$ cat config.mk
export PLATFORM = asap7
export DESIGN_NAME = dcsk_soft_demod
export DESIGN_NICKNAME = d
export VERILOG_FILES = /design/src/rtl/dcsk_soft_demod.sv
export SDC_FILE = /design/constraint.sdc
export NUM_CORES = 1
export LEC_CHECK = 0
export BUFFER_PORTS_ARGS = -buffer_cell BUFx4_ASAP7_75t_R
export CORE_MARGIN = 1.2
export CORE_UTILIZATION = 30
export CORNER = BC
export DETAILED_ROUTE_END_ITERATION = 16
export HOLD_SLACK_MARGIN = 8.0
export SETUP_SLACK_MARGIN = 5.0
export SLEW_MARGIN = 10
export SYNTH_ARGS = -nofsm -noshare
export SYNTH_HDL_FRONTEND = slang
export SYNTH_SLANG_ARGS = --single-unit
$ cat constraint.sdc
# times in ps, capacitances in fF
create_clock -name Clk -period 765 [get_ports Clk]
set_input_delay 38.25 -clock Clk [delete_from_list [all_inputs] [get_ports Clk]]
set_output_delay 38.25 -clock Clk [all_outputs]
set_load 1 [all_outputs]
$ cat src/rtl/dcsk_soft_demod.sv
// Soft-decision DCSK demodulator.
// Each information bit is a reference burst of beta chips followed by a data burst of beta chips.
// The reference burst is buffered. The data burst is correlated against it, and the sign of the
// correlation gives one bit. Bits are packed LSB-first into WORDLEN-bit words.
//
// Ports:
//   Clk               rising-edge system clock
//   Rst               asynchronous active-high reset
//   In_Sample         chip sample; two's complement, or 1/0 = +1/-1 when SAMPLE_W == 1
//   In_Valid          In_Sample is valid; a low cycle mid-bit aborts the current word
//   Spread_Factor_Sel beta = 2^(sel+1), clamped to MAX_BETA, sampled at reference chip 0
//   Out_Data          last completed word, bit 0 = first received bit
//   Out_Valid         one-cycle pulse when Out_Data updates
//   Bit_Corr          signed correlation of the last completed bit
//   Bit_Valid         one-cycle pulse per completed bit
module dcsk_soft_demod #(
  parameter int unsigned SAMPLE_W = 4,
  parameter int unsigned MAX_BETA = 16,
  parameter int unsigned WORDLEN  = 32,
  parameter int unsigned SEL_W    = 2,
  localparam int unsigned ACC_W   = 2 * SAMPLE_W + $clog2(MAX_BETA)
) (
  input  logic                    Clk,
  input  logic                    Rst,
  input  logic [SAMPLE_W-1:0]     In_Sample,
  input  logic                    In_Valid,
  input  logic [SEL_W-1:0]        Spread_Factor_Sel,
  output logic [WORDLEN-1:0]      Out_Data,
  output logic                    Out_Valid,
  output logic signed [ACC_W-1:0] Bit_Corr,
  output logic                    Bit_Valid
);

  localparam int unsigned BetaLog = $clog2(MAX_BETA);
  localparam int unsigned IdxW    = (WORDLEN > 1) ? $clog2(WORDLEN) : 1;

  typedef enum logic [1:0] {StIdle, StRef, StData} state_e;

  state_e                  state_q, state_d;
  logic [BetaLog-1:0]      chip_q, chip_d;
  logic [BetaLog-1:0]      beta_last_q, beta_last_d;
  logic [BetaLog-1:0]      sel_last;
  logic [IdxW-1:0]         bit_idx_q, bit_idx_d;
  logic [WORDLEN-1:0]      word_q, word_d;
  logic [WORDLEN-1:0]      out_data_q, out_data_d;
  logic                    out_valid_q, out_valid_d;
  logic                    bit_valid_q, bit_valid_d;
  logic signed [ACC_W-1:0] acc_q, acc_d;
  logic signed [ACC_W-1:0] bit_corr_q, bit_corr_d;
  logic signed [ACC_W-1:0] prod, acc_sum;
  logic                    bit_val;

  logic [SAMPLE_W-1:0]     ref_mem [MAX_BETA];
  logic                    ref_we;
  logic [BetaLog-1:0]      ref_waddr;

  // Map a raw chip onto a signed accumulator-width value.
  function automatic logic signed [ACC_W-1:0] chip_value(input logic [SAMPLE_W-1:0] s);
    logic signed [SAMPLE_W-1:0] s_s;
    s_s = s;
    if (SAMPLE_W == 1) begin
      return s[0] ? ACC_W'(1) : '1;
    end
    return ACC_W'(s_s);
  endfunction

  // Index of the last chip of a burst for the requested beta; beta >= MAX_BETA clamps to all ones.
  always_comb begin
    if (int'(Spread_Factor_Sel) + 1 >= BetaLog) begin
      sel_last = '1;
    end else begin
      sel_last = BetaLog'((32'd2 << Spread_Factor_Sel) - 32'd1);
    end
  end

  // Products fit the accumulator width, so truncating the multiply to ACC_W loses nothing.
  assign prod    = chip_value(ref_mem[chip_q]) * chip_value(In_Sample);
  assign acc_sum = acc_q + prod;
  assign bit_val = !acc_sum[ACC_W-1] && (acc_sum != '0);

  always_comb begin
    state_d     = state_q;
    chip_d      = chip_q;
    beta_last_d = beta_last_q;
    bit_idx_d   = bit_idx_q;
    word_d      = word_q;
    acc_d       = acc_q;
    out_data_d  = out_data_q;
    out_valid_d = 1'b0;
    bit_corr_d  = bit_corr_q;
    bit_valid_d = 1'b0;
    ref_we      = 1'b0;
    ref_waddr   = chip_q;

    unique case (state_q)
      StIdle: begin
        if (In_Valid) begin
          ref_we      = 1'b1;
          ref_waddr   = '0;
          beta_last_d = sel_last;
          chip_d      = BetaLog'(1);
          state_d     = StRef;
        end
      end

      StRef: begin
        if (!In_Valid) begin
          state_d   = StIdle;
          chip_d    = '0;
          bit_idx_d = '0;
        end else begin
          ref_we = 1'b1;
          // Chip 0 here only follows a completed bit; it latches beta for the new bit.
          if (chip_q == '0) begin
            beta_last_d = sel_last;
          end
          if ((chip_q != '0) && (chip_q == beta_last_q)) begin
            state_d = StData;
            chip_d  = '0;
            acc_d   = '0;
          end else begin
            chip_d = chip_q + BetaLog'(1);
          end
        end
      end

      StData: begin
        if (!In_Valid) begin
          state_d   = StIdle;
          chip_d    = '0;
          bit_idx_d = '0;
        end else begin
          acc_d = acc_sum;
          if (chip_q == beta_last_q) begin
            bit_corr_d        = acc_sum;
            bit_valid_d       = 1'b1;
            word_d[bit_idx_q] = bit_val;
            chip_d            = '0;
            if (bit_idx_q == IdxW'(WORDLEN - 1)) begin
              out_data_d  = word_d;
              out_valid_d = 1'b1;
              bit_idx_d   = '0;
              state_d     = StIdle;
            end else begin
              bit_idx_d = bit_idx_q + IdxW'(1);
              state_d   = StRef;
            end
          end else begin
            chip_d = chip_q + BetaLog'(1);
          end
        end
      end

      default: begin
        state_d = StIdle;
      end
    endcase
  end

  always_ff @(posedge Clk or posedge Rst) begin
    if (Rst) begin
      state_q     <= StIdle;
      chip_q      <= '0;
      beta_last_q <= '1;
      bit_idx_q   <= '0;
      word_q      <= '0;
      acc_q       <= '0;
      out_data_q  <= '0;
      out_valid_q <= 1'b0;
      bit_corr_q  <= '0;
      bit_valid_q <= 1'b0;
    end else begin
      state_q     <= state_d;
      chip_q      <= chip_d;
      beta_last_q <= beta_last_d;
      bit_idx_q   <= bit_idx_d;
      word_q      <= word_d;
      acc_q       <= acc_d;
      out_data_q  <= out_data_d;
      out_valid_q <= out_valid_d;
      bit_corr_q  <= bit_corr_d;
      bit_valid_q <= bit_valid_d;
    end
  end

  // Reference buffer keeps its contents across reset; every bit rewrites it before use.
  always_ff @(posedge Clk) begin
    if (ref_we) begin
      ref_mem[ref_waddr] <= In_Sample;
    end
  end

  assign Out_Data  = out_data_q;
  assign Out_Valid = out_valid_q;
  assign Bit_Corr  = bit_corr_q;
  assign Bit_Valid = bit_valid_q;

endmodule

Word-level counts from Yosys, hierarchy flattened:

Memory sizes are Yosys's and may differ from the RTL's.
Cells that the tools add are included.
Widths: inputs -> output; s select.

* memory bits (writable): 64
* register bits after elaboration: 105
* bits in read-only memories: 0
* memories: 1
* input port bits: 9
* latch bits: 0
* logic and storage cells: 95

Memories
* ref_mem: depth 16, width 4, rd ports 1, clocked after memory_dff 0, write ports 1, line 53 `logic [SAMPLE_W-1:0] ref_mem [MAX_BETA];`

* shifts and indexed selects: 1
* equal/unequal tests: 12
* add/subtract/negate cells: 5
* div/mod/pow operators: 0
* reductions and logical operators: 19
* bitwise operators: 0
* multiply operators: 1
* order comparisons: 3
* multiplexer cells: 43

Operator list (count)
* $mux 4: 11
* $mux 12: 3
* $bwmux 32: 1
* $pmux 12 s2: 1
* $mux 5: 4
* $mux 1: 13
* $add 12x8->12: 1
* $ne 2x2->1 const B: 6
* $pmux 4 s3: 1
* $reduce_and 4->1: 3
* $reduce_bool 12->1: 1
* $mux 2: 5
* $pmux 5 s2: 1
* $reduce_and 3->1: 3
* $mul 4x4->8: 1
* $pmux 4 s2: 1
* $lt 5x6->1 const B: 1
* $ne 3x3->1 const B: 2
* $pmux 2 s3: 1
* $add 5x1->5 const B: 1
* $demux 1 s5: 1
* $eq 5x5->1 const B: 1
* $ge 5x1->1 const B: 1
* $add 4x1->4 const B: 1
* other kinds (16): 19

Longest topological paths before layout:

Gate-level depths: netlist (run 1).

* depth in word-level cells: 6
* depth in mapped cells: 28
* gate-level depth less buffers: 23

Worst setup path after synthesis (run 1):

Ideal clock, no wire load.

* path type: register to register
* from: register chip_q[1]
* to: register word_q[23]
* arrival: 679.8 ps
* stages on the path, launching flop included: 28
* path buffers: 6
* slack: 70.1 ps
* cell sequence: DFFASRHQNx1 -> BUFx3 -> BUFx2 -> BUFx2 -> BUFx2 -> OA211x2 -> AO21x1 -> OA211x2 -> AO21x1 -> NAND2x1 -> FAx1 -> INVx1 -> OA21x2 -> AO32x1 -> AND2x2 -> FAx1 -> MAJx2 -> MAJx2 -> MAJx2 -> MAJx2 -> OR4x1 -> OA211x2 -> AO211x2 -> AND5x1 -> AO32x1 -> BUFx6f -> BUFx12f -> OAI21x1

* word-level cells in the longest chain between the ends: 6
* elaborated cells between the ends (all ways): 9
* those cells by class: add/sub (1); mul (1); eq/ne (1); mux (1); reduce/logical (4); memory (1)

RTL lines
* from (decl): line 40 `logic [BetaLog-1:0] chip_q, chip_d;`
* from (signal assigned): line 174 `chip_q <= chip_d;`
* $mem_v2 16x4
* $mul 4x4->8: line 77 `assign prod = chip_value(ref_mem[chip_q]) * chip_value(In_Sample);`
* $add 12x8->12: line 78 `assign acc_sum = acc_q + prod;`
* $reduce_bool 12->1 / $logic_not 1->1 (equally long branches): line 79 `assign bit_val = !acc_sum[ACC_W-1] && (acc_sum != '0);`
* $logic_and 1x1->1: line 79
* $bwmux 32: line 137 `word_d[bit_idx_q] = bit_val;`
* to (signal assigned): line 177 `word_q <= word_d;`
* to (decl): line 44 `logic [WORDLEN-1:0] word_q, word_d;`

Parallel ways exist; a longest one is shown, timed or not.
A chain may end at the register's enable or synchronous reset.

Worst setup path after layout (run 1):

* from: register chip_q[1]
* to: register word_q[20]

Same word-level chain as after synthesis.

==> run metrics, run 1 <==
CTS buffer count=17; DR WL/cell=2.05 µm; Gate power share=between 60% and 70%; CTS tree=done; Main synth FF type=DFFASRHQNx1; status=completed; Root Driver=BUFx8; Max VDD drop=approximately 9.9 mV; fin crit share=slightly below 100%; cell taking the most area after synthesis=DFFASRHQNx1; GPL Wtd Cong=0.563; Layout Utilization=between 30% and 40%; largest net degree at the start of global routing=54; post-cts resize count=0; Chip Width=24.1 µm; post-synthesis register bit count=167; CTS Buffer Depth=2; drt via density=slightly below 7; Max transition margin=41.8%; first-pass GRT wire length=~4.4 mm; hold path cells=2; switch share=between 40% and 50%; die area=between 500 and 600 µm²; Filler cells=2151; LEAKAGE=about 98 nW; internal power=1.16 mW; design area=approximately 160 µm²; Yosys top cell area share=between 20% and 30%; I/O pin count=between 50 and 60; crit path max fanout=46; quantity of I/O buffers inserted on ports=54; Sequential Power Share=19.0%; vias in the first global route=8421; routed wire length=~2.8 mm; Die Span Y=24.1 µm; via count=between 9000 and 10000; CP Capture Type=flip-flop; top cells by area, synth=DFFASRHQNx1, DFFHQNx1, NAND2x1; Setup CP Type=flip-flop to flip-flop; CTS clk-pin slew, worst paths=12 ps; post-route antenna net violation count=0; core box area=462 µm²; DR DRC count=0; syn avg cell area=~0.13 µm²; Inserted Diodes=0; Clock Skew=between 6 and 7 ps; max_cap viols=0; final hold violations=0; proportion of layout cells with a drive suffix above 1=a little over a quarter; Synth cell types=40; top post-synthesis cells by count=NAND2x1, INVx1, DFFASRHQNx1; Seq/Total Area, Yosys=~41%; Total GRT Usage=under 10%; Post-synth ARST share=between 60% and 70%; row cnt=79; FF-to-FF path depth=24; Syn Inst Count=about 1100; Req. time, crit path=slightly above 800 ps; # setup viols final=0; router iterations before antenna repair=4; Synthesis Warnings=1; TNS Setup=0 ps; CTS sink count=approximately 170; CP arrival=779 ps; nets@finish=approximately 1200; Cell Area, Synth=142 µm²; Net Sw Power=0.881 mW; area delta synth->final=12.9%; Placed Instance Area=about 150 µm²; HPWL Detailed=2.02 mm; worst-margin pin slew=approximately 190 ps; Worst-Skew Late Latency=63 ps; startpoint class of the critical path=flip-flop; top-count cell post-synth=NAND2x1; htree depth=4; fmax=between 1 and 1.5 GHz; RSZ-0062 raised after global routing=false; Pwr Density=12800 nW/µm²; Min-Delay Path Class=primary input to flip-flop; Initial DRC Count=190; starting density of the core=between 30% and 40%; GR Overflow Total=0; Clock Power Share=around 20%; post-layout minimum cycle time=approximately 740 ps; max-slew violations=0
-- critical path, stage by stage (launching register included) --
cell	delay, ps
DFFASRHQNx1	46
BUFx6f	23
INVx2	37
AND3x1	23
OA31x2	19
AO32x1	24
BUFx3	30
NAND2x1	32
FAx1	48
INVx1	14
FAx1	47
XNOR2x2	35
INVx1	12
FAx1	21
MAJx2	26
MAJx2	22
MAJx2	21
MAJx2	23
OR4x1	27
OA211x2	31
AO211x2	19
AND5x1	15
AO32x1	44
BUFx6f	31
OAI21x1	15
-- metrics by stage --
stage / power (mW) / instances / worst slack (ps) / hold WS, ps
finish: 2.05 / 1351 / 29.2 / 14.0
global route: 2.11 / 1351 / 8.54 / 12.2
CTS: 2.05 / 1350 / 37.5 / 8.22
detailed placement: 1.63 / 1311 / 2.86 / 38.5
global placement: 1.62 / 1311 / 9.51 / 38.1
floorplan: 1.58 / 1156 / 70.1 / 36.9
-- timing repair --
action,in CTS,in global routing
hold buffers,5,1
hold endpoints to repair,4,1
setup buffers,2,0
setup endpoints to repair,26,0
-- routing by layer --
layer | vias up | routed length (µm) | global-route usage (%)
M1 | 3628 | - | -
M2 | 5361 | 1170 | 13.6
M3 | 324 | 1400 | 11.7
M4 | 51 | 133 | 1.50
M5 | 0 | 64 | 1.53
M6 | 0 | 0 | 0
M7 | - | 0 | 0
-- final timing paths --
path / startpoint / end / slack [ps]
worst min-delay path: In_Sample[2] / ref_mem[12][2] / 14
worst max-delay path: chip_q[1] / word_q[20] / 29
worst min register to register: Out_Data[29] / Out_Data[29] / 39
max in group asynchronous: Rst / word_q[23] / 623
worst max register to register: chip_q[1] / word_q[20] / 29
min in group asynchronous: Rst / Bit_Corr[6] / 20
-- state kept, by name, summed over array words and instances, names as in the netlist --
register / flops
Bit_Corr: 12
Bit_Valid: 1
Out_Data: 32
Out_Valid: 1
acc_q: 12
beta_last_q: 3
bit_idx_q: 5
chip_q: 4
ref_mem: 64
state_q: 2
word_q: 31
-- kinds of logic (layout without fill, tap and decap cells) --
| logic type | Yosys count | in the layout | share of synthesized area [%] |
|---|---|---|---|
| and+or+nand+nor | 360 | 360 | 23.0 |
| AOI/OAI and AO/OA | 298 | 298 | 22.8 |
| buffers and inverters | 179 | 216 | 7.70 |
| DFF | 167 | 167 | 40.7 |
| xor gates and xnor gates | 29 | 29 | 3.28 |
| adders and majority gates | 20 | 20 | 2.52 |
| other | 1 | 103 | 0.0308 |
-- layout by cell type (no fill, tap or decap), types with 6 or more instances in the layout --
cell type    netlist  final
FAx1              13     13
AOI21x1           12     12
OA211x2           24     24
BUFx3              5     14
AO32x1             6      6
XOR2x2             7      7
OAI22x1            8      8
MAJx2              7      7
NOR2x1            52     52
OR5x1              8      8
OA21x2            86     86
OR2x2             15     15
TIEHIx1            1    103
OAI21x1           49     49
XNOR2x2           22     22
AO21x1            93     93
AND3x1            37     37
AND2x2            36     36
DFFASRHQNx1      103    103
INVx1            106    105
BUFx16f            0     16
BUFx2             58      6
NAND2x1          150    150
BUFx4              0     54
OR3x1             37     37
OR4x1              6      6
AND4x1             8      8
DFFHQNx1          64     64
-- power by group through the flow --
stage / clock network (mW) / logic [mW] / registers, mW
after floorplan: 0 / 1.19 / 0.384
after global placement: 0 / 1.23 / 0.397
after detailed placement: 0 / 1.23 / 0.397
after global routing: 0.416 / 1.31 / 0.392
final: 0.400 / 1.26 / 0.389
after CTS: 0.407 / 1.26 / 0.390
-- layout make-up --
class / instances / area, µm² / share of cell area (%)
Tie cell: 103 / 4.51 / 2.81
Sequential cell: 167 / 57.7 / 36.0
Inverter: 108 / 4.78 / 2.99
Timing Repair Buffer: 76 / 7.46 / 4.66
Clock buffer: 20 / 6.09 / 3.81
Multi-Input combinational cell: 707 / 73.2 / 45.7
Clock inverter: 12 / 1.81 / 1.13
Tap cell: 158 / 4.61 / 2.88
(Power assumes the default switching activity.)
==> inputs of run 2 (changes only) <==
--- a/config.mk
+++ b/config.mk
@@ -11,6 +11,7 @@
 export CORNER = BC
 export DETAILED_ROUTE_END_ITERATION = 16
 export HOLD_SLACK_MARGIN = 8.0
+export REMOVE_ABC_BUFFERS = 1
 export SETUP_SLACK_MARGIN = 5.0
 export SLEW_MARGIN = 10
 export SYNTH_ARGS = -nofsm -noshare
==> run metrics, run 2 (synthesis gave the netlist of run 1 again) <==
starting density of the core=30.7% (unchanged); flop-to-flop setup slack=54 ps (+25 ps); proportion of layout cells with a drive suffix above 1=26.7% (unchanged); Register Area=57.7 µm² (unchanged); CP Capture Type=flip-flop; drt via density=6.96 (+0.40%); area delta synth->final=12.7%; total power=2.03 mW (-0.55%); largest net degree at the start of global routing=56 (+3.7%); GPL Wtd Cong=0.538 (-4.3%); Pwr Density=12700 nW/µm² (-0.42%); final hold violations=0 (unchanged); post-cts resize count=0 (unchanged); die area=583 µm² (unchanged); reg2reg start=chip_q[0]; I/O pin count=55 (unchanged); Setup CP Type=flip-flop to flip-flop; most frequent cells in the layout=NAND2x1, INVx1, DFFASRHQNx1, TIEHIx1, AO21x1; startpoint class of the critical path=flip-flop; via count=9401 (+0.40%); Chip Width=24.1 µm (unchanged); Req. time, crit path=809 ps (about the same); fmax=1.41 GHz (+3.5%); nets@finish=1202 (unchanged); most common cell after layout, fill and taps aside=NAND2x1; CTS sink count=167 (unchanged); Filler cells=2127 (-1.1%); M3 GRT Util=11.6% (about the same); CTS tree=done; Worst-Skew Late Latency=61 ps (-2 ps); capturing point of the worst reg2reg path=word_q[3]; Initial DRC Count=267 (+41%); Min-Delay Path Class=primary input to flip-flop; CTS Buffer Depth=2 (unchanged); hold path cells=3 (+1); Die Span Y=24.1 µm (unchanged); Total GRT Usage=5.81% (+0.015 points); Most Crowded Layer GR=M2; first-pass GRT wire length=4.44 mm (+1.2%); row cnt=79 (unchanged); area of the multi-input gates=73.2 µm² (unchanged); max reg flops=64 (unchanged); DR WL/cell=2.05 µm (-0.40%); # setup viols final=0 (unchanged); CTS buffer count=17 (unchanged); max_cap viols=0 (unchanged); FF-to-FF path depth=24 (unchanged); htree depth=4 (unchanged); routed wire length=2.76 mm (-0.40%); Top reg by flops=ref_mem; GR Overflow Total=0 (unchanged); WHS Endpoint=beta_last_q[2]; max-slew violations=0 (unchanged); M4 Use GR=1.42% (-0.085 points); CP arrival=755 ps (-24 ps); TNS Setup=0 ps (unchanged); RSZ-0062 raised after global routing=false; final hold slack=13.4 ps (-0.534 ps); Placed Instance Area=152 µm² (about the same); vias in the first global route=8611 (+2.3%); design area=160 µm² (-0.14%); LEAKAGE=97.9 nW (-0.29%); Hold Path Origin=Spread_Factor_Sel[1]; post-route antenna net violation count=0 (unchanged); worst-margin pin slew=196 ps (+9.95 ps); fin crit share=92.9% (-3.3 points); Max transition margin=38.7% (-3.1 points); Inserted Diodes=0 (unchanged); post-layout minimum cycle time=711 ps (-24.9 ps); DR DRC count=0 (unchanged); crit path max fanout=18 (-61%); router iterations before antenna repair=4 (unchanged); grt M2 use=13.9% (+0.36 points); quantity of I/O buffers inserted on ports=54 (unchanged); Max VDD drop=6.36 mV (-35%); CTS clk-pin slew, worst paths=10 ps (-2 ps); HPWL Detailed=2.00 mm (-0.76%); Root Driver=BUFx8; core box area=462 µm² (unchanged); Clock Skew=5.39 ps (-1.08 ps); status=completed
==> run 2: layout make-up <==
type | instances | share of cell area, %
Inverter | 108 | 2.99
Multi-Input combinational cell | 707 | 45.8
Tap cell | 158 | 2.88
Timing Repair Buffer | 76 | 4.71
Tie cell | 103 | 2.82
Clock buffer | 19 | 3.57
Sequential cell | 167 | 36.1
Clock inverter | 13 | 1.19
==> run 2: worst max-delay path by stage <==
| stage | depth (start not counted) | end | start | slack [ps] |
|---|---|---|---|---|
| finish | 24 | word_q[3] | chip_q[0] | 54 |
| detailed placement | 22 | word_q[17] | chip_q[0] | -3 |
| floorplan | 19 | word_q[7] | chip_q[1] | -148 |
| CTS | 24 | word_q[17] | chip_q[0] | 31 |
| global route | 24 | word_q[3] | chip_q[0] | 33 |
| global placement | 22 | word_q[18] | chip_q[0] | 7 |
==> run 2: where the power goes <==
part           switching, mW  total (mW)  internal [mW]
Sequential            0.0466       0.391          0.344
Clock                  0.159       0.385          0.226
Combinational          0.670        1.26          0.588
==> run 2: worst max-delay path: stages, from the launching register on <==
cell and delay [ps]:
DFFASRHQNx1 71, BUFx3 37, NAND2x1 25, OA21x2 20
OA21x2 16, OA21x2 16, NOR2x1 7, AO21x1 21
AND2x2 20, FAx1 48, FAx1 55, XNOR2x2 36
INVx1 12, FAx1 21, MAJx2 25, MAJx2 22
MAJx2 21, MAJx2 23, OR4x1 26, OA211x2 31
AO211x2 19, AND5x1 14, AO32x1 50, BUFx6f 32
OAI21x1 13
==> run 2: layer usage <==
metal,share of wire [%],routed length [µm],vias to the layer above
M1,-,-,3628
M2,44,1220,5419
M3,49,1360,305
M4,4.7,129,49
M5,1.8,49,0
M6,0,0,0
M7,0,0,-
==> run 2: through the flow <==
step,worst slack (ps),util (%),cells
5_1_grt,33.4,34.6,1351
3_3_place_gp,7.01,32.8,1310
4_1_cts,30.8,34.6,1349
6_report,54.1,34.6,1351
3_5_place_dp,-2.87,32.8,1310
2_1_floorplan,-148,-,1085
==> run 2: repair_timing <==
item	4_1_cts	5_1_grt
setup buffers	2	2
hold endpoints to repair	3	0
endpoints found under the setup margin	24	23
pin swaps	1	1
hold buffers	5	0
==> inputs of run 3 (changes only) <==
--- a/config.mk
+++ b/config.mk
@@ -9,8 +9,10 @@
 export CORE_MARGIN = 1.2
 export CORE_UTILIZATION = 30
 export CORNER = BC
+export CTS_BUF_LIST = BUFx8_ASAP7_75t_R
 export DETAILED_ROUTE_END_ITERATION = 16
 export HOLD_SLACK_MARGIN = 8.0
+export PLACE_DENSITY = 0.46
 export REMOVE_ABC_BUFFERS = 1
 export SETUP_SLACK_MARGIN = 5.0
 export SLEW_MARGIN = 10
==> run metrics, run 3 (synthesis gave the netlist of run 1 again) <==
status=completed; drt via density=6.91 (-0.71%); fmax=1.35 GHz (-4.0%); worst-margin pin slew=205 ps (+9.27 ps); DR WL M4=137 µm (+6.2%); first-pass GRT wire length=4.73 mm (+6.4%); switch share=45.0% (+2.0 points); LEAKAGE=94.1 nW (-3.8%); DR top layer=M5; Die Span Y=24.1 µm (unchanged); starting density of the core=30.7% (unchanged); nets@finish=1197 (-0.42%); Chip Width=24.1 µm (unchanged); HPWL Detailed=2.12 mm (+5.6%); internal power=1.04 mW (-11%); most common cell after layout, fill and taps aside=NAND2x1; GR Overflow Total=0 (unchanged); Clock Power Share=12.7% (-6.2 points); die area=583 µm² (unchanged); Top cell by count, worst path=MAJx2; Min-Delay Path Class=primary input to flip-flop; htree depth=4 (unchanged); router iterations before antenna repair=3 (-1); Placement Setup Slack=-2.08 ps (+0.793 ps); CTS buffer count=17 (unchanged); Gate power share=66.8% (+5.0 points); CTS tree=done; quantity of I/O buffers inserted on ports=54 (unchanged); via count=9286 (-1.2%); largest net degree at the start of global routing=60 (+7.1%); Max transition margin=35.8% (-2.9 points); area of the multi-input gates=73.2 µm² (unchanged); DR WL/cell=2.23 µm (+9.1%); vias in the first global route=8461 (-1.7%); Register Area=57.7 µm² (unchanged); TNS Setup=0 ps (unchanged); Pwr Density=12100 nW/µm² (-5.1%); CP max stage cell=FAx1; Filler cells=2238 (+5.2%); core box area=462 µm² (unchanged); CP Capture Type=flip-flop; Placed Instance Area=152 µm² (unchanged); post-route antenna net violation count=0 (unchanged); Top reg by flops=ref_mem; Net Sw Power=0.848 mW (-3.1%); CTS Buffer Depth=2 (unchanged); crit path max fanout=59 (+41); Worst-Skew Late Latency=51 ps (-10 ps); Max VDD drop=8.47 mV (+33%); DR WL M3=1.45 mm (+6.0%); max_cap viols=0 (unchanged); CTS clk-pin slew, worst paths=14 ps (+4 ps); cell chain of the critical path=BUFx6f -> INVx2 -> AND3x1 -> OA31x2 -> AO32x1 -> BUFx3 -> NAND2x1 -> FAx1 -> INVx1 -> FAx1 -> XNOR2x2 -> INVx1 -> FAx1 -> MAJx2 -> MAJx2 -> MAJx2 -> MAJx2 -> OR4x1 -> OA211x2 -> AO211x2 -> AND5x1 -> AO32x1 -> BUFx6f -> OAI21x1; design area=156 µm² (-2.4%); DRT M2 WL=1.36 mm (+11%); Setup CP Type=flip-flop to flip-flop; Hold Path Origin=Spread_Factor_Sel[0]; CTS sink count=167 (unchanged); reg2reg start=chip_q[1]; GPL Wtd Cong=0.547 (+1.6%); Layout Utilization=33.8% (-0.83 points); post-layout minimum cycle time=741 ps (+30.0 ps); Root Driver=BUFx8; fin crit share=96.8% (+3.9 points); DR DRC count=0 (unchanged); Clock Skew=3.41 ps (-1.97 ps); Initial DRC Count=171 (-36%); routed wire length=3.00 mm (+8.5%); Inserted Diodes=0 (unchanged); max-slew violations=0 (unchanged); critical path's largest stage delay=48 ps (-23 ps); RSZ-0062 raised after global routing=false; area delta synth->final=10.1%; max reg flops=64 (unchanged); Req. time, crit path=802 ps (-8 ps); final hold slack=16.8 ps (+3.33 ps); most frequent cells in the layout=NAND2x1, INVx1, DFFASRHQNx1, TIEHIx1, AO21x1; I/O pin count=55 (unchanged); Total GRT Usage=6.43% (+0.62 points); proportion of layout cells with a drive suffix above 1=26.1% (-0.60 points); startpoint class of the critical path=flip-flop; Worst Slack Setup Final=24.1 ps (-30.0 ps); final hold violations=0 (unchanged); Sequential Power Share=20.5% (+1.3 points); Critical Path Source=chip_q[1]; CP arrival=777 ps (+22 ps); # setup viols final=0 (unchanged); row cnt=79 (unchanged)
## run 3: changes by cell type in the layout (fill, tap and decap cells not counted), sizes merged
cell	delta
BUF	-7
CKINVDC	-2
INV	+2
## run 3: final cells by class
type	count	share of cell area [%]
multi-input cells	707	46.9
flip-flops and latches	167	37.0
repair buffers	71	4.58
inverters	108	3.06
well taps	158	2.95
tie cells	103	2.89
clock buffers	17	1.91
clock inverters	13	0.775
## run 3: power groups by stage
stage	combinational, mW	clock [mW]	sequential, mW
final	1.26	0.239	0.387
after global routing	1.32	0.257	0.390
after CTS	1.27	0.246	0.387
after detailed placement	1.25	0	0.395
after global placement	1.24	0	0.396
after floorplan	1.07	0	0.406
## run 3: final timing paths
path	slack [ps]	cells after the start	to
setup / recovery	24	24	word_q[16]
max in group asynchronous	588	3	beta_last_q[1]
hold reg to reg	38	1	Out_Data[28]
setup reg to reg	24	24	word_q[16]
hold / removal	17	4	beta_last_q[3]
min in group asynchronous	23	2	Bit_Corr[9]
## run 3: metal layers
metal	vias to the layer above	GRT usage, %
M6	0	0
M5	0	1.75
M1	3616	-
M7	-	0
M3	283	12.3
M2	5332	15.7
M4	55	1.81
## run 3: metrics by stage
stage | std cells | power, mW
after floorplan | 1085 | 1.48
after global placement | 1310 | 1.64
after detailed placement | 1310 | 1.64
after CTS | 1344 | 1.90
after global routing | 1344 | 1.96
final | 1344 | 1.88
## run 3: repair_timing
item                                    in CTS  in global routing
endpoints found under the hold margin        2                  0
resized for setup                            0                  0
hold buffers                                 2                  0
setup buffers                                2                  0
endpoints found under the setup margin      26                  0
## run 3: worst max-delay path: cells and delay by family (launching register included)
kind | cells | cell delay [ps]
fa+ha+maj | 7 | 206
buf+inv | 6 | 152
compound gates | 6 | 151
simple gates | 4 | 97
flops | 1 | 42
xor+xnor | 1 | 36
